<file path="config.mk">
export PLATFORM = ihp-sg13g2
export DESIGN_NAME = id_ex_stage_flat
export DESIGN_NICKNAME = d
export VERILOG_FILES = /design/src/rtl/id_ex_stage_if.sv /design/src/rtl/id_ex_stage.sv /design/src/flat_wrapper.sv
export SDC_FILE = /design/constraint.sdc
export NUM_CORES = 1
export LEC_CHECK = 0
export BUFFER_PORTS_ARGS = -buffer_cell sg13g2_buf_4
export CORE_MARGIN = 25
export CORE_UTILIZATION = 57
export CTS_CLUSTER_DIAMETER = 200
export CTS_CLUSTER_SIZE = 8
export DETAILED_ROUTE_END_ITERATION = 10
export GPL_TIMING_DRIVEN = 0
export MAX_ROUTING_LAYER = Metal4
export PLACE_DENSITY = 0.92
export SLEW_MARGIN = 10
export SYNTH_ARGS = -nofsm -noshare
export SYNTH_HDL_FRONTEND = slang
export SYNTH_SLANG_ARGS = --single-unit
</file>
<file path="constraint.sdc">
create_clock -name clk -period 1.8 [get_ports clk]
set_input_delay 0.27 -clock clk [delete_from_list [all_inputs] [get_ports clk]]
set_output_delay 0.27 -clock clk [all_outputs]
set_load 0.005 [all_outputs]
</file>
<file path="src/rtl/id_ex_stage_if.sv">
// Bundle of decode-side, forwarding and execute-side signals around the
// ID/EX register. Decode/forwarding/execute logic uses the master view and
// the stage itself uses the slave view.
interface id_ex_stage_if #(
   parameter int DATA_W     = 16,
   parameter int REG_ADDR_W = 3,
   parameter int CTRL_W     = 3,
   parameter int CNT_W      = 16
);
   // decode side
   logic                  flush;
   logic                  in_valid;
   logic                  in_ready;
   logic [REG_ADDR_W-1:0] in_rs_addr;
   logic [REG_ADDR_W-1:0] in_rt_addr;
   logic [DATA_W-1:0]     in_rs_data;
   logic [DATA_W-1:0]     in_rt_data;
   logic [DATA_W-1:0]     in_imm;
   logic                  in_alu_src;
   logic [CTRL_W-1:0]     in_alu_control;
   logic [REG_ADDR_W-1:0] in_rd_addr;
   logic                  in_reg_write;
   // forwarding network
   logic                  fwd_ex_valid;
   logic [REG_ADDR_W-1:0] fwd_ex_addr;
   logic [DATA_W-1:0]     fwd_ex_data;
   logic                  fwd_mem_valid;
   logic [REG_ADDR_W-1:0] fwd_mem_addr;
   logic [DATA_W-1:0]     fwd_mem_data;
   // execute side
   logic                  out_valid;
   logic                  out_ready;
   logic [DATA_W-1:0]     srcA;
   logic [DATA_W-1:0]     srcB;
   logic [CTRL_W-1:0]     aluControl;
   logic [REG_ADDR_W-1:0] out_rd_addr;
   logic                  out_reg_write;
   logic [CNT_W-1:0]      stall_cnt;

   modport master (
      output flush, in_valid, in_rs_addr, in_rt_addr, in_rs_data, in_rt_data,
             in_imm, in_alu_src, in_alu_control, in_rd_addr, in_reg_write,
             fwd_ex_valid, fwd_ex_addr, fwd_ex_data,
             fwd_mem_valid, fwd_mem_addr, fwd_mem_data, out_ready,
      input  in_ready, out_valid, srcA, srcB, aluControl, out_rd_addr,
             out_reg_write, stall_cnt
   );

   modport slave (
      input  flush, in_valid, in_rs_addr, in_rt_addr, in_rs_data, in_rt_data,
             in_imm, in_alu_src, in_alu_control, in_rd_addr, in_reg_write,
             fwd_ex_valid, fwd_ex_addr, fwd_ex_data,
             fwd_mem_valid, fwd_mem_addr, fwd_mem_data, out_ready,
      output in_ready, out_valid, srcA, srcB, aluControl, out_rd_addr,
             out_reg_write, stall_cnt
   );
endinterface

</file>
<file path="src/rtl/id_ex_stage.sv">
// ID/EX pipeline register feeding the 16-bit ALU. Operands are resolved
// through EX-then-MEM forwarding at capture, and re-resolved while the entry
// is held so a stalled instruction picks up results that arrive late.
module id_ex_stage #(
   parameter int DATA_W     = 16,
   parameter int REG_ADDR_W = 3,
   parameter int CTRL_W     = 3,
   parameter int CNT_W      = 16
) (
   input logic          clk,
   input logic          rst_n,
   id_ex_stage_if.slave bus
);

   // Forwarding priority: EX/MEM result first, then MEM/WB, else the default.
   function automatic logic signed [DATA_W-1:0] fwdSelect(
      input logic [REG_ADDR_W-1:0]    addr,
      input logic signed [DATA_W-1:0] dflt,
      input logic                     exValid,
      input logic [REG_ADDR_W-1:0]    exAddr,
      input logic signed [DATA_W-1:0] exData,
      input logic                     memValid,
      input logic [REG_ADDR_W-1:0]    memAddr,
      input logic signed [DATA_W-1:0] memData
   );
      if (exValid && exAddr == addr)
         return exData;
      else if (memValid && memAddr == addr)
         return memData;
      else
         return dflt;
   endfunction

   // Saturating increment: holds at all-ones instead of wrapping.
   function automatic logic [CNT_W-1:0] satInc(input logic [CNT_W-1:0] cnt);
      return (&cnt) ? cnt : cnt + 1'b1;
   endfunction

   logic                     vld_p0;
   logic                     regWrite_p0;
   logic [CNT_W-1:0]         stallCnt_p0;
   logic [REG_ADDR_W-1:0]    rsAddr_p0;
   logic [REG_ADDR_W-1:0]    rtAddr_p0;
   logic                     aluSrc_p0;
   logic signed [DATA_W-1:0] srcA_p0;
   logic signed [DATA_W-1:0] srcB_p0;
   logic [CTRL_W-1:0]        aluCtrl_p0;
   logic [REG_ADDR_W-1:0]    rdAddr_p0;

   logic                     inReady;
   logic                     accept;
   logic                     consume;
   logic                     holding;
   logic signed [DATA_W-1:0] rsCapture;
   logic signed [DATA_W-1:0] rtCapture;
   logic signed [DATA_W-1:0] rsRefresh;
   logic signed [DATA_W-1:0] rtRefresh;

   assign inReady = !vld_p0 || bus.out_ready;
   assign accept  = bus.in_valid && inReady && !bus.flush;
   assign consume = vld_p0 && bus.out_ready;
   assign holding = vld_p0 && !bus.out_ready;

   // Register 0 always reads as zero at capture; otherwise forward or use RF.
   assign rsCapture = (bus.in_rs_addr == '0) ? '0 :
      fwdSelect(bus.in_rs_addr, bus.in_rs_data,
                bus.fwd_ex_valid, bus.fwd_ex_addr, bus.fwd_ex_data,
                bus.fwd_mem_valid, bus.fwd_mem_addr, bus.fwd_mem_data);
   assign rtCapture = (bus.in_rt_addr == '0) ? '0 :
      fwdSelect(bus.in_rt_addr, bus.in_rt_data,
                bus.fwd_ex_valid, bus.fwd_ex_addr, bus.fwd_ex_data,
                bus.fwd_mem_valid, bus.fwd_mem_addr, bus.fwd_mem_data);

   // Held operands only change on a forwarding hit; register 0 never does.
   assign rsRefresh = (rsAddr_p0 == '0) ? srcA_p0 :
      fwdSelect(rsAddr_p0, srcA_p0,
                bus.fwd_ex_valid, bus.fwd_ex_addr, bus.fwd_ex_data,
                bus.fwd_mem_valid, bus.fwd_mem_addr, bus.fwd_mem_data);
   assign rtRefresh = (aluSrc_p0 || rtAddr_p0 == '0) ? srcB_p0 :
      fwdSelect(rtAddr_p0, srcB_p0,
                bus.fwd_ex_valid, bus.fwd_ex_addr, bus.fwd_ex_data,
                bus.fwd_mem_valid, bus.fwd_mem_addr, bus.fwd_mem_data);

   // ---- ID -> EX boundary ----

   // Control state: entry validity, write enable and the stall counter.
   always_ff @(posedge clk or negedge rst_n) begin
      if (!rst_n) begin
         vld_p0      <= 1'b0;
         regWrite_p0 <= 1'b0;
         stallCnt_p0 <= '0;
      end else begin
         if (holding)
            stallCnt_p0 <= satInc(stallCnt_p0);
         if (bus.flush) begin
            vld_p0      <= 1'b0;
            regWrite_p0 <= 1'b0;
         end else if (accept) begin
            vld_p0      <= 1'b1;
            regWrite_p0 <= bus.in_reg_write;
         end else if (consume) begin
            vld_p0      <= 1'b0;
            regWrite_p0 <= 1'b0;
         end
      end
   end

   // Payload: capture on accept, re-resolve operands while stalled.
   always_ff @(posedge clk or negedge rst_n) begin
      if (!rst_n) begin
         rsAddr_p0  <= '0;
         rtAddr_p0  <= '0;
         aluSrc_p0  <= 1'b0;
         srcA_p0    <= '0;
         srcB_p0    <= '0;
         aluCtrl_p0 <= '0;
         rdAddr_p0  <= '0;
      end else if (!bus.flush) begin
         if (accept) begin
            rsAddr_p0  <= bus.in_rs_addr;
            rtAddr_p0  <= bus.in_rt_addr;
            aluSrc_p0  <= bus.in_alu_src;
            srcA_p0    <= rsCapture;
            srcB_p0    <= bus.in_alu_src ? bus.in_imm : rtCapture;
            aluCtrl_p0 <= bus.in_alu_control;
            rdAddr_p0  <= bus.in_rd_addr;
         end else if (holding) begin
            srcA_p0 <= rsRefresh;
            srcB_p0 <= rtRefresh;
         end
      end
   end

   assign bus.in_ready      = inReady;
   assign bus.out_valid     = vld_p0;
   assign bus.srcA          = srcA_p0;
   assign bus.srcB          = srcB_p0;
   assign bus.aluControl    = aluCtrl_p0;
   assign bus.out_rd_addr   = rdAddr_p0;
   assign bus.out_reg_write = vld_p0 && regWrite_p0;
   assign bus.stall_cnt     = stallCnt_p0;

endmodule

</file>
<file path="src/flat_wrapper.sv">
// flat-port wrapper written by rule: the top's interface ports become plain ports
module id_ex_stage_flat 
#(
   parameter int DATA_W     = 16,
   parameter int REG_ADDR_W = 3,
   parameter int CTRL_W     = 3,
   parameter int CNT_W      = 16
)
  (clk, rst_n, bus_flush, bus_in_valid, bus_in_rs_addr, bus_in_rt_addr, bus_in_rs_data, bus_in_rt_data, bus_in_imm, bus_in_alu_src, bus_in_alu_control, bus_in_rd_addr, bus_in_reg_write, bus_fwd_ex_valid, bus_fwd_ex_addr, bus_fwd_ex_data, bus_fwd_mem_valid, bus_fwd_mem_addr, bus_fwd_mem_data, bus_out_ready, bus_in_ready, bus_out_valid, bus_srcA, bus_srcB, bus_aluControl, bus_out_rd_addr, bus_out_reg_write, bus_stall_cnt);
  id_ex_stage_if #(.DATA_W(DATA_W), .REG_ADDR_W(REG_ADDR_W), .CTRL_W(CTRL_W), .CNT_W(CNT_W)) bus_i ();
  input logic clk;
  input logic rst_n;
  input wire logic [$bits(bus_i.flush)-1:0] bus_flush;
  input wire logic [$bits(bus_i.in_valid)-1:0] bus_in_valid;
  input wire logic [$bits(bus_i.in_rs_addr)-1:0] bus_in_rs_addr;
  input wire logic [$bits(bus_i.in_rt_addr)-1:0] bus_in_rt_addr;
  input wire logic [$bits(bus_i.in_rs_data)-1:0] bus_in_rs_data;
  input wire logic [$bits(bus_i.in_rt_data)-1:0] bus_in_rt_data;
  input wire logic [$bits(bus_i.in_imm)-1:0] bus_in_imm;
  input wire logic [$bits(bus_i.in_alu_src)-1:0] bus_in_alu_src;
  input wire logic [$bits(bus_i.in_alu_control)-1:0] bus_in_alu_control;
  input wire logic [$bits(bus_i.in_rd_addr)-1:0] bus_in_rd_addr;
  input wire logic [$bits(bus_i.in_reg_write)-1:0] bus_in_reg_write;
  input wire logic [$bits(bus_i.fwd_ex_valid)-1:0] bus_fwd_ex_valid;
  input wire logic [$bits(bus_i.fwd_ex_addr)-1:0] bus_fwd_ex_addr;
  input wire logic [$bits(bus_i.fwd_ex_data)-1:0] bus_fwd_ex_data;
  input wire logic [$bits(bus_i.fwd_mem_valid)-1:0] bus_fwd_mem_valid;
  input wire logic [$bits(bus_i.fwd_mem_addr)-1:0] bus_fwd_mem_addr;
  input wire logic [$bits(bus_i.fwd_mem_data)-1:0] bus_fwd_mem_data;
  input wire logic [$bits(bus_i.out_ready)-1:0] bus_out_ready;
  output wire logic [$bits(bus_i.in_ready)-1:0] bus_in_ready;
  output wire logic [$bits(bus_i.out_valid)-1:0] bus_out_valid;
  output wire logic [$bits(bus_i.srcA)-1:0] bus_srcA;
  output wire logic [$bits(bus_i.srcB)-1:0] bus_srcB;
  output wire logic [$bits(bus_i.aluControl)-1:0] bus_aluControl;
  output wire logic [$bits(bus_i.out_rd_addr)-1:0] bus_out_rd_addr;
  output wire logic [$bits(bus_i.out_reg_write)-1:0] bus_out_reg_write;
  output wire logic [$bits(bus_i.stall_cnt)-1:0] bus_stall_cnt;
  assign bus_i.flush = bus_flush;
  assign bus_i.in_valid = bus_in_valid;
  assign bus_i.in_rs_addr = bus_in_rs_addr;
  assign bus_i.in_rt_addr = bus_in_rt_addr;
  assign bus_i.in_rs_data = bus_in_rs_data;
  assign bus_i.in_rt_data = bus_in_rt_data;
  assign bus_i.in_imm = bus_in_imm;
  assign bus_i.in_alu_src = bus_in_alu_src;
  assign bus_i.in_alu_control = bus_in_alu_control;
  assign bus_i.in_rd_addr = bus_in_rd_addr;
  assign bus_i.in_reg_write = bus_in_reg_write;
  assign bus_i.fwd_ex_valid = bus_fwd_ex_valid;
  assign bus_i.fwd_ex_addr = bus_fwd_ex_addr;
  assign bus_i.fwd_ex_data = bus_fwd_ex_data;
  assign bus_i.fwd_mem_valid = bus_fwd_mem_valid;
  assign bus_i.fwd_mem_addr = bus_fwd_mem_addr;
  assign bus_i.fwd_mem_data = bus_fwd_mem_data;
  assign bus_i.out_ready = bus_out_ready;
  assign bus_in_ready = bus_i.in_ready;
  assign bus_out_valid = bus_i.out_valid;
  assign bus_srcA = bus_i.srcA;
  assign bus_srcB = bus_i.srcB;
  assign bus_aluControl = bus_i.aluControl;
  assign bus_out_rd_addr = bus_i.out_rd_addr;
  assign bus_out_reg_write = bus_i.out_reg_write;
  assign bus_stall_cnt = bus_i.stall_cnt;
  id_ex_stage #(.DATA_W(DATA_W), .REG_ADDR_W(REG_ADDR_W), .CTRL_W(CTRL_W), .CNT_W(CNT_W)) u_core (.clk(clk), .rst_n(rst_n), .bus(bus_i));
endmodule
</file>
=== Word-level counts from Yosys, hierarchy flattened ===
Index checks and enable logic that the tools add are counted.
Widths: inputs -> output; s select.

* Register bits after elaboration: 63
* Latch bits: 0
* RAM bits: 0
* Memory bits (read-only): 0
* Bits of input ports: 107
* Output and inout bits: 57
* Word-level logic and storage cells: 76
* Memories: 0

* Add/sub/neg operators: 1
* $mul: 0
* Div/mod/pow operators: 0
* Magnitude comparators: 0
* Equality and inequality tests: 10
* Shifts and indexed selects: 0
* Mux-type cells: 22
* Bitwise operators: 2
* Reductions and logical operators: 31

{| class="wikitable"
|+ Operators with widths
! cell !! count
|-
| $mux 16 || 17
|-
| $eq 3x3->1 || 8
|-
| $add 16x1->16 const B || 1
|-
| $reduce_and 16->1 || 1
|-
| $logic_and 1x1->1 || 13
|-
| $logic_not 3->1 || 4
|-
| $reduce_bool 3->1 || 3
|-
| $reduce_and 4->1 || 2
|-
| $mux 1 || 5
|-
| $ne 2x1->1 const B || 2
|-
| $reduce_and 2->1 || 2
|-
| $logic_not 1->1 || 3
|-
| $logic_or 1x1->1 || 2
|-
| $not 1->1 || 2
|-
| $reduce_bool 2->1 || 1
|}

=== Logic depth before layout (Yosys ltp) ===
Gate-level depths: netlist of run 1.

* Word-level depth: 7
* Gate-level depth with buffers: 9

=== Least setup slack after synthesis of run 1 ===
Ideal clock, no wire load.

* Path kind: input -> register
* From: input bus_fwd_ex_addr[2]
* To: register u_core.srcA_p0[10], in the netlist u_core.bus.srcA[10]
* Library setup time: 0.122 ns
* Data arrival time: 1.149 ns
* Setup slack: 0.529 ns
* Stages: 9
* Path buffers: 3
* Path through: xnor2_1 nand4_1 buf_4 a21oi_1 nor3_1 nor3_2 buf_8 buf_8 mux2_1

* Word-level cells in the longest chain between the ends: 6
* Elaborated cells between the ends (all ways): 12

{| class="wikitable"
|+ RTL lines
! element !! RTL line !! text
|-
| start: declaration || flat_wrapper.sv:25 || <nowiki>input wire logic [$bits(bus_i.fwd_ex_addr)-1:0] bus_fwd_ex_addr;</nowiki>
|-
| $eq 3x3->1 || id_ex_stage.sv:26 || <nowiki>if (exValid && exAddr == addr)</nowiki>
|-
| $logic_and 1x1->1 || id_ex_stage.sv:26 ||
|-
| $mux 16 || id_ex_stage.sv:26 ||
|-
| $mux 16 || id_ex_stage.sv:75 || <nowiki>assign rsRefresh = (rsAddr_p0 == '0) ? srcA_p0 :</nowiki>
|-
| $mux 16 || id_ex_stage.sv:127 || <nowiki>end else if (holding) begin</nowiki>
|-
| $mux 16 || id_ex_stage.sv:119 || <nowiki>if (accept) begin</nowiki>
|-
| end signal: assignment || id_ex_stage.sv:123 || <nowiki>srcA_p0 <= rsCapture;</nowiki>
|-
| end signal: assignment || id_ex_stage.sv:128 || <nowiki>srcA_p0 <= rsRefresh;</nowiki>
|-
| end: declaration || id_ex_stage.sv:45 || <nowiki>logic signed [DATA_W-1:0] srcA_p0;</nowiki>
|}

Several ways; a longest one is shown, not always the timed one. The select of a mux whose other input is x is not followed.
A chain may end at the register's enable or synchronous reset.

=== Worst setup path in the final report of run 1 ===
* From: register u_core.vld_p0, in the netlist u_core.bus.out_valid
* To: register u_core.srcA_p0[12], in the netlist u_core.bus.srcA[12]

* Word-level cells in the longest chain between the ends: 6
* Elaborated cells between the ends (all ways): 10

{| class="wikitable"
|+ RTL lines
! element !! RTL line !! text
|-
| start: declaration || id_ex_stage.sv:39 || <nowiki>logic vld_p0;</nowiki>
|-
| start signal: assignment || id_ex_stage.sv:89 || <nowiki>vld_p0 <= 1'b0;</nowiki>
|-
| start signal: assignment || id_ex_stage.sv:96 || <nowiki>vld_p0 <= 1'b0;</nowiki>
|-
| start signal: assignment || id_ex_stage.sv:99 || <nowiki>vld_p0 <= 1'b1;</nowiki>
|-
| $logic_not 1->1 || id_ex_stage.sv:59 || <nowiki>assign inReady = !vld_p0 || bus.out_ready;</nowiki>
|-
| $logic_or 1x1->1 || id_ex_stage.sv:59 ||
|-
| $logic_and 1x1->1 (2 in a row) || id_ex_stage.sv:60 || <nowiki>assign accept = bus.in_valid && inReady && !bus.flush;</nowiki>
|-
| $ne 2x1->1 (no source line) (tied with other cells) || - ||
|-
| $reduce_and 4->1 (no source line) || - ||
|}

Several ways; a longest one is shown, not always the timed one.

==> qor.csv, run 1 <==
metric;value;unit
unrepaired setup endpoints after global routing;no;
CTS clk-pin slew, worst paths;0.03;ns
Worst Tran Pin Value;0.274;ns
Worst Hold Class;in2reg;
slowest CP cell;nor2_2;
Fmax;0.587;GHz
Final Hold Fails;0;
DP Wirelength;19.9;mm
worst-path cell chain;nor2b_2 -> inv_4 -> nand3b_1 -> nor2_2 -> buf_8 -> buf_1 -> o21ai_1 -> o21ai_1 -> mux2_1;
WHS;0.0760;ns
worst clock skew;0.0101;ns
Worst Setup Start Kind;register;
status;complete, but fails checks;
CTS Buffer Depth;2;
vias per cell;6.92;
Leak;262;nW
setup bufs post-CTS;0;
DR iter-0 viols;326;
Slew Limit Fails;0;
Port Buffers;162;
CTS sink count;63;
vias in the first global route;4582;
largest net degree at the start of global routing;17;
initial antenna violation count;0;
cell area after synthesis;7900;um^2
wire length on Metal3;9.88;mm
CTS tree;built;
sequential share of the synthesized area;39.1;%
remaining global-route overflow;0;
total inserted antenna cells;0;
Worst VDD drop;5.31;mV
Sequential Power Share;52.3;%
Die Area;28100;um^2
failing checks;max-fanout violations;
MaxCap Viol Count;0;
min cycle time layout;1.70;ns
Placer Congestion;0.716;
antenna viol nets, final;0;
GRT Total Usage;15.9;%
PD cells;417;nW/um^2
tap cells;0;
Cell variety after synth;32;
Final Total Pwr;4.56;mW
NetSw;981;uW
Setup violations, final;0;
pins over their fanout limit;1;
Die Wd;168;um
maximum fanout along the worst path;8;
Syn Nets;563;
relative slew slack;89.1;%
hold buffer count at cts;0;
DRT Pass-1 Iters;5;
Data required, critical path;2.01;ns
Metal2 Routed Length;12.2;mm
first-pass GRT wire length;35.7;mm
Setup WS post-layout;0.0974;ns
busiest layer in global routing;Metal2;
Root Driver;buf_4;
Gate power share;23.9;%
final core occ;82.2;%
dpl ws;-0.151;ns
Metal2 GRT Util;30.1;%
clock share of power;23.8;%
fillers;461;
Setup Crit Path Kind;reg2reg;
Initial Utilization;59.5;%
Syn. warnings;1;
Metal4 usage;0.792;%
Std-Cell Rows;30;
Total Nets Final;780;
arrival time at the worst endpoint;1.91;ns
# DRC;0;
GR Util Metal3;16.6;%
Metal4 WL post-DR;1.95;mm
syn_area_per_cell;17.3;um^2
total CTS buffers;17;
switch share;21.5;%
vias;4647;
ratio of cells with drive above 1 in the final layout;31.8;%
internal power;3.58;mW
H-tree depth;4;
post-DR wirelength/cell;35.8;um
Ports;164;
Core Footprint;13300;um^2
crit-path max cell delay;0.28;ns
post-route cell area;10900;um^2
Final period util;94.6;%
Die H;168;um
Post-DP Area;10500;um^2
post-synthesis register bit count;63;
Syn-to-layout area delta;38.3;%
Crit path top cell by count;o21ai_1;
Clk Latency, worst-skew pair;0.34;ns
Routed Wire Length;24.1;mm
Synth Instances;456;
CP Capture Type;register;
==> worst max-delay path, delay by kind of cell, from the launching register on <==
kind	cells	cell delay, ns
flops	1	0.21
buf+inv	3	0.38
mux	1	0.13
simple gates	3	0.61
compound gates	2	0.25
==> state kept, by name, summed over array words and instances (netlist names) <==
signal                  cells
u_core.aluSrc_p0            1
u_core.bus.aluControl       3
u_core.bus.out_rd_addr      3
u_core.bus.out_valid        1
u_core.bus.srcA            16
u_core.bus.srcB            16
u_core.bus.stall_cnt       16
u_core.regWrite_p0          1
u_core.rsAddr_p0            3
u_core.rtAddr_p0            3
==> final cells by class <==
type	count	area (um^2)	area share, %
multi-input combinational	340	4290	39.3
sequential	63	3090	28.3
timing repair buffer	198	2620	24.0
inverter	21	120	1.10
clock buffer	17	392	3.59
clock inverter	1	5.44	0.0499
buffer	32	403	3.69
==> per-layer routing <==
metal | share of wire (%) | vias to the layer above
Metal3 | 41 | 286
Metal1 | - | 2128
Metal2 | 51 | 2233
Metal5 | 0 | -
Metal4 | 8.1 | 0
==> timing repair <==
item                                    CTS  global route
gates resized for setup                   1             3
endpoints found under the setup margin    8            16
pin swaps                                 0             1
==> metrics by stage <==
step                      TNS (ns)  std cells
after floorplan                  0        456
after global placement           0        618
after detailed placement     -1.15        654
after CTS                        0        672
after global routing             0        672
final                            0        672
==> synth_stat cells <==
master / count / share of area [%]
a21o_1: 3 / 0.48
a21oi_1: 24 / 2.8
a21oi_2: 1 / 0.18
a221oi_1: 15 / 2.8
and2_1: 5 / 0.57
and3_1: 17 / 2.7
and3_2: 1 / 0.16
and4_1: 3 / 0.55
buf_1: 10 / 0.92
buf_16: 1 / 0.57
buf_2: 12 / 1.4
buf_4: 4 / 0.74
buf_8: 5 / 1.5
dfrbpq_1: 63 / 39
inv_1: 20 / 1.4
inv_4: 1 / 0.14
mux2_1: 95 / 22
nand2_1: 39 / 3.6
nand2b_1: 1 / 0.11
nand3_1: 5 / 0.57
nand3b_1: 1 / 0.16
nand4_1: 11 / 1.5
nor2_1: 8 / 0.74
nor2_2: 2 / 0.28
nor2b_1: 2 / 0.23
nor2b_2: 1 / 0.16
nor3_1: 4 / 0.46
nor3_2: 4 / 0.83
nor4_1: 1 / 0.14
o21ai_1: 63 / 7.2
xnor2_1: 31 / 5.7
xor2_1: 3 / 0.55
==> placed cells by master, fill, tap and decap left out <==
master,instances
buf_4,168
mux2_1,95
o21ai_1,63
dfrbpq_1,63
buf_1,43
nand2_1,39
xnor2_1,31
a21oi_1,24
inv_1,21
buf_8,21
and3_1,17
a221oi_1,15
buf_2,14
nand4_1,11
nor2_1,8
and2_1,5
nand3_1,5
nor3_2,4
nor3_1,4
a21o_1,3
and4_1,3
xor2_1,3
nor2_2,2
nor2b_1,2
nor2b_2,1
inv_4,1
nand3b_1,1
nand2b_1,1
a21oi_2,1
buf_16,1
and3_2,1
nor4_1,1
==> cells by family (layout without fill, tap and decap cells) <==
kind of cell | Yosys count | count (layout) | synth area share, %
AND/OR/NAND/NOR | 105 | 105 | 12.8
XOR/XNOR | 34 | 34 | 6.25
buffers and inverters | 53 | 269 | 6.62
multiplexers | 95 | 95 | 21.8
AO/OA/AOI/OAI | 106 | 106 | 13.4
flip-flops | 63 | 63 | 39.1
==> power by group through the flow <==
stage                     sequential (mW)  clock (mW)  combinational (mW)
after global routing                 2.41        1.15                1.17
after CTS                            2.38        1.09                1.09
final                                2.38        1.08                1.09
after global placement               2.38           0                1.02
after floorplan                      2.37           0               0.455
after detailed placement             2.40           0                1.08
==> final timing paths <==
| check | startpoint | to | slack (ns) | cells past startpoint |
|---|---|---|---|---|
| setup / recovery | u_core.bus.out_valid$_DFFE_PN0P_ | u_core.bus.srcA[12]$_DFFE_PN0P_ | 0.1 | 9 |
| hold / removal | bus_flush | u_core.regWrite_p0$_DFFE_PN0P_ | 0.08 | 2 |
| setup reg to reg | u_core.bus.out_valid$_DFFE_PN0P_ | u_core.bus.srcA[12]$_DFFE_PN0P_ | 0.1 | 9 |
| hold reg to reg | u_core.bus.srcB[11]$_DFFE_PN0P_ | u_core.bus.srcB[11]$_DFFE_PN0P_ | 0.29 | 2 |
| max in group asynchronous | rst_n | u_core.bus.stall_cnt[12]$_DFFE_PN0P_ | 0.90 | 4 |
| min in group asynchronous | rst_n | u_core.bus.srcA[9]$_DFFE_PN0P_ | 0.29 | 2 |
No activity file was read; power rests on OpenSTA's default activity.
==> run 2: changes to the inputs <==
Settings changed: ABC_AREA set to 1, CORE_MARGIN 25 to 17, CORE_UTILIZATION 57 to 58, PLACE_DENSITY 0.92 to 0.93.
==> run 2 against run 1 <==
The flow still finishes with violations (max-fanout violations). Die area decreased by 15%. Synthesized cell count increased by 55%. Global-route usage increased by 4.2 points. Via count increased by 31%. Count of clock-buffer cells in the layout unchanged. Sequential share of layout area decreased by 2.0 points. Register-to-register slack got worse by 0.03 ns. Cell count increased by 42%. Wire length increased by 10%. Final area increased by 8.0%. Total power decreased by 2.6%. Largest power group unchanged.
==> qor.csv, run 2 <==
metric;value;unit
Setup violations, final;0;
Data required, critical path;2.02;ns
Placer Congestion;0.742;
Synth top area share;36.6;%
WHS;0.110;ns
Final Total Pwr;4.44;mW
Worst VDD drop;15.7;mV
CTS sink count;63;
Syn. warnings;1;
DP Wirelength;21.0;mm
Fmax;0.579;GHz
largest area contributor in the netlist;dfrbpq_1;
Die Area;23900;um^2
Routed Wire Length;26.5;mm
worst clock skew;0.00274;ns
most common cell after layout, fill and taps aside;nand2_1;
vias in the first global route;5612;
DR iter-0 viols;541;
post-DR wirelength/cell;27.8;um
R2R cell count;15;
CP endpoint;u_core.bus.stall_cnt[8]$_DFFE_PN0P_;
H-tree depth;4;
Slew Limit Fails;0;
post-synthesis register bit count;63;
total inserted antenna cells;0;
Worst Hold Class;in2reg;
Die H;155;um
Root Driver;buf_4;
cell area after synthesis;8440;um^2
Port Buffers;162;
MaxCap Viol Count;0;
setup TNS;0;ns
most frequent cells in the layout;nand2_1 (192), buf_4 (172), buf_1 (89);
Final period util;96.0;%
largest net degree at the start of global routing;17;
top cells by count, synth;nand2_1 (196), inv_1 (81), o21ai_1 (79);
Leak;255;nW
ratio of cells with drive above 1 in the final layout;24.6;%
maximum fanout along the worst path;8;
Reg2Reg Setup Slack;0.07;ns
Std-Cell Rows;31;
Clk Latency, worst-skew pair;0.33;ns
antenna viol nets, final;0;
CTS tree;built;
Gate power share;24.2;%
Cell variety after synth;23;
Ports;164;
# DRC;0;
total CTS buffers;17;
clock share of power;23.7;%
Initial Utilization;60.0;%
CTS clk-pin slew, worst paths;0.03;ns
Syn-to-layout area delta;39.7;%
vias per cell;6.38;
Die Wd;155;um
Worst Setup Start Kind;register;
DRT Pass-1 Iters;5;
CTS Buffer Depth;2;
dominant synthesized flop cell;dfrbpq_1;
critical path startpoint;u_core.bus.stall_cnt[2]$_DFFE_PN0P_;
Core Footprint;14100;um^2
sequential share of the synthesized area;36.6;%
status;complete, but fails checks;
Sequential Power Share;52.1;%
internal power;3.40;mW
Synth Instances;706;
PD cells;376;nW/um^2
final core occ;83.8;%
first-pass GRT wire length;39.0;mm
relative slew slack;86.5;%
arrival time at the worst endpoint;1.94;ns
Total Nets Final;1062;
wire length on Metal3;10.8;mm
switch share;23.4;%
cell with the most instances after synthesis;nand2_1;
initial antenna violation count;0;
Worst Tran Pin Value;0.338;ns
Metal4 WL post-DR;2.94;mm
Setup Crit Path Kind;reg2reg;
CP Capture Type;register;
pins over their fanout limit;1;
remaining global-route overflow;0;
Setup WS post-layout;0.0719;ns
top post-synthesis cells by area;dfrbpq_1 (37%), nand2_1 (17%), o21ai_1 (8.5%);
NetSw;1.04;mW
vias;6091;
syn_area_per_cell;12.0;um^2
min cycle time layout;1.73;ns
failing checks;max-fanout violations;
Metal2 Routed Length;12.8;mm
tap cells;0;
dpl ws;-0.569;ns
worst reg2reg path endpoint;u_core.bus.stall_cnt[8]$_DFFE_PN0P_;
GRT Total Usage;20.1;%
r2r startpoint;u_core.bus.stall_cnt[2]$_DFFE_PN0P_;
Final Hold Fails;0;
Syn Nets;813;
[run 2: changes by cell type after synthesis, moves of 17 or more]
cell / previous run / this run
inv_1: 20 / 81
and3_1: 17 / 0
a21oi_1: 24 / 60
buf_1: 10 / 36
nand2_1: 39 / 196
nand2_2: 0 / 22
nand3_1: 5 / 76
nor2_1: 8 / 28
mux2_1: 95 / 7
xnor2_1: 31 / 8
a22oi_1: 0 / 19
[run 2: layer usage]
metal / share of wire, % / vias up / track usage (%)
Metal1: - / 2859 / -
Metal2: 48 / 2736 / 38.5
Metal3: 41 / 496 / 20.2
Metal4: 11 / 0 / 1.57
Metal5: 0 / - / -
[run 2: layout make-up]
cell class	instances	area (um^2)
Inverter	81	446
Timing Repair Buffer	231	2920
Fill cell	524	2270
Clock buffer	17	392
Buffer	39	327
Multi-Input combinational cell	522	4600
Clock inverter	1	5.44
Sequential cell	63	3090
[run 2: worst max-delay path, cell delays in order, from the launching register on]
cell	delay [ns]
dfrbpq_2	0.22
inv_2	0.05
nor3_2	0.12
nand4_1	0.13
buf_2	0.12
nor3_2	0.10
nand3_1	0.11
buf_2	0.11
nor3_2	0.11
nand3_1	0.11
buf_4	0.10
nand2_2	0.07
buf_8	0.09
buf_8	0.08
nand2_2	0.05
nand2_2	0.03
[run 2: timing repair]
item	in CTS	in global routing
setup buffers	12	11
pin swaps	6	9
gates resized for setup	12	22
hold buffers	0	0
endpoints found under the setup margin	42	37
[run 2: through the flow]
stage          cells  cell area [um^2]
2_1_floorplan    706              8440
3_3_place_gp     868             10800
3_5_place_dp     915             11100
4_1_cts          945             11600
5_1_grt          954             11800
6_report         954             11800
[run 2: power groups by stage]
stage	registers [mW]	logic, mW	clock network [mW]
floorplan	2.28	0.419	0
global placement	2.30	0.931	0
detailed placement	2.31	1.00	0
CTS	2.31	1.02	1.05
global route	2.32	1.17	1.12
finish	2.31	1.07	1.05
[run 2: cells by family (layout without fill, tap and decap cells)]
group                     after synthesis  after routing  share of synthesized area (%)
buffers and inverters                 121            369                           9.11
xor gates and xnor gates               15             15                           2.58
and+or+nand+nor                       339            339                           32.4
AOI/OAI and AO/OA                     161            161                           17.9
muxes                                   7              7                           1.50
DFF                                    63             63                           36.6
[run 2: worst min-delay path by stage]
| stage | from | endpoint | slack [ns] | cells after the start |
|---|---|---|---|---|
| 6_report | bus_in_rt_addr[2] | u_core.rtAddr_p0[2]$_DFFE_PN0P_ | 0.11 | 3 |
| 5_1_grt | bus_in_rt_addr[2] | u_core.rtAddr_p0[2]$_DFFE_PN0P_ | 0.09 | 3 |
| 4_1_cts | bus_in_rt_addr[2] | u_core.rtAddr_p0[2]$_DFFE_PN0P_ | 0.10 | 3 |
| 3_5_place_dp | u_core.bus.srcA[0]$_DFFE_PN0P_ | u_core.bus.srcA[0]$_DFFE_PN0P_ | 0.28 | 2 |
| 3_3_place_gp | u_core.bus.srcA[0]$_DFFE_PN0P_ | u_core.bus.srcA[0]$_DFFE_PN0P_ | 0.28 | 2 |
| 2_1_floorplan | u_core.bus.srcA[0]$_DFFE_PN0P_ | u_core.bus.srcA[0]$_DFFE_PN0P_ | 0.27 | 2 |
==> run 3: changes to the inputs <==
Settings changed: CELL_PAD_IN_SITES_DETAIL_PLACEMENT set to 0, CELL_PAD_IN_SITES_GLOBAL_PLACEMENT set to 1, CORE_UTILIZATION 58 to 42, PLACE_DENSITY 0.93 to 0.92.
==> run 3 against run 2 <==
The flow still finishes with violations (max-fanout violations). Wire length down 0.32%. Maximum frequency grew 2.2%. Count of clock-buffer cells in the layout unchanged. Worst setup slack improved by 0.037 ns. Worst hold slack gained 0.035 ns. Non-clock buffer count decreased by 15. Via count decreased by 8.0%. Critical path depth decreased by 2. Critical endpoint is now u_core.bus.stall_cnt[9]$_DFFE_PN0P_. Sequential power about the same. Register-to-register slack improved by 0.04 ns. Global-route usage decreased by 3.9 points. Critical path type unchanged. First-iteration DRC count down 35%.
==> qor.csv, run 3 (same netlist as run 2, synthesis figures left out) <==
metric;value;unit
first-pass GRT wire length;40.0;mm
status;complete, but fails checks;
Setup WS post-layout;0.109;ns
internal power;4.04;mW
Hold Crit Endpoint;u_core.rtAddr_p0[2]$_DFFE_PN0P_;
setup TNS;0;ns
vias;5602;
Worst Setup Start Kind;register;
Setup violations, final;0;
Initial Utilization;42.8;%
Worst Tran Pin Value;0.329;ns
CP Capture Type;register;
Hold Crit Depth;3;
DRT Pass-1 Iters;4;
worst reg2reg path endpoint;u_core.bus.stall_cnt[9]$_DFFE_PN0P_;
post-DR wirelength/cell;28.2;um
Data required, critical path;1.98;ns
relative slew slack;86.9;%
DR iter-0 viols;352;
dpl ws;-0.566;ns
CTS Buffer Depth;2;
total CTS buffers;17;
vias per cell;5.97;
Top Layer Used;Metal4;
Sequential Power Share;44.6;%
Root Driver;buf_8;
worst clock skew;0.0102;ns
clock share of power;35.6;%
pins over their fanout limit;1;
Total Nets Final;1047;
# DRC;0;
Final Hold Fails;0;
largest net degree at the start of global routing;17;
Die Wd;176;um
cell total after placement;914;
Std-Cell Rows;37;
Syn-to-layout area delta;42.3;%
worst-path cell chain;nand2_2 -> nor3_2 -> nand4_1 -> nor3_2 -> nand3_1 -> nor3_2 -> nand3_1 -> buf_4 -> nand2_2 -> buf_8 -> buf_4 -> nand2_2 -> nand2_2;
CTS clk-pin slew, worst paths;0.03;ns
Final period util;94.0;%
CTS sink count;63;
Core Footprint;19700;um^2
Post-DP Area;11100;um^2
Metal2 Routed Length;13.4;mm
ratio of cells with drive above 1 in the final layout;24.6;%
Port Buffers;162;
maximum fanout along the worst path;8;
most frequent cells in the layout;nand2_1 (191), buf_4 (170), inv_1 (81);
Worst Hold Class;in2reg;
Leak;572;nW
crit-path max cell delay;0.22;ns
tap cells;0;
GRT Total Usage;16.2;%
initial antenna violation count;0;
final core occ;60.9;%
min cycle time layout;1.69;ns
Routed Wire Length;26.4;mm
Die H;176;um
remaining global-route overflow;0;
post-route insts no fill;939;
PD cells;429;nW/um^2
antenna viol nets, final;0;
MaxCap Viol Count;0;
Worst Hold Launch;bus_in_rt_addr[2];
R2R cell count;13;
most common cell after layout, fill and taps aside;nand2_1;
post-route cell area;12000;um^2
switch share;21.7;%
vias in the first global route;5656;
Die Area;30900;um^2
Ports;164;
Worst VDD drop;12.4;mV
wire length on Metal3;11.5;mm
DP Wirelength;21.9;mm
r2r startpoint;u_core.bus.stall_cnt[0]$_DFFE_PN0P_;
Reg2Reg Setup Slack;0.11;ns
Placer Congestion;0.668;
Slew Limit Fails;0;
Setup Crit Path Kind;reg2reg;
Crit path top cell by count;nand2_2;
Final Total Pwr;5.16;mW
slowest CP cell;dfrbpq_2;
WHS;0.146;ns
CTS tree;built;
Fmax;0.591;GHz
Clk Latency, worst-skew pair;0.29;ns
H-tree depth;4;
NetSw;1.12;mW
Metal4 WL post-DR;1.59;mm
Gate power share;19.8;%
total inserted antenna cells;0;
failing checks;max-fanout violations;
arrival time at the worst endpoint;1.87;ns
[run 3: power groups by stage]
stage | Clock, mW | Sequential, mW | Combinational, mW
floorplan | 0 | 2.28 | 0.419
global placement | 0 | 2.31 | 0.946
detailed placement | 0 | 2.31 | 1.00
CTS | 1.85 | 2.30 | 1.01
global route | 1.92 | 2.32 | 1.12
finish | 1.83 | 2.30 | 1.02
[run 3: cell type report]
cell class,count,area (um^2)
multi-input cells,522,4610
inverters,81,443
clock inverters,1,5.44
clock buffers,17,749
plain buffers,40,334
fillers,1104,7720
repair buffers,215,2780
flip-flops and latches,63,3090
[run 3: what timing repair did]
action	in CTS	in global routing
pin swaps	5	7
setup endpoints to repair	42	38
gates resized for setup	12	16
hold buffers	0	0
setup buffers	6	1
[run 3: how the worst max path moves through the flow]
stage,startpoint,endpoint,slack (ns),cells past startpoint
global route,u_core.bus.stall_cnt[0]$_DFFE_PN0P_,u_core.bus.stall_cnt[6]$_DFFE_PN0P_,-0.003,13
floorplan,u_core.bus.stall_cnt[0]$_DFFE_PN0P_,u_core.bus.stall_cnt[4]$_DFFE_PN0P_,0.12,12
finish,u_core.bus.stall_cnt[0]$_DFFE_PN0P_,u_core.bus.stall_cnt[9]$_DFFE_PN0P_,0.11,13
global placement,u_core.bus.stall_cnt[0]$_DFFE_PN0P_,u_core.bus.stall_cnt[9]$_DFFE_PN0P_,-0.17,12
detailed placement,u_core.bus.stall_cnt[0]$_DFFE_PN0P_,u_core.bus.stall_cnt[10]$_DFFE_PN0P_,-0.57,13
CTS,u_core.bus.out_valid$_DFFE_PN0P_,u_core.bus.srcB[15]$_DFFE_PN0P_,0.002,13
[run 3: worst max-delay path: cells and delay by family, from the launching register on]
family / cells / cell delay [ns]
and+or+nand+nor: 10 / 1.02
DFF: 1 / 0.22
buffers and inverters: 3 / 0.32
[run 3: routing by layer]
layer   vias up  track usage [%]
Metal1     2830                -
Metal2     2524             29.2
Metal3      248             17.9
Metal4        0            0.954
Metal5        -                -
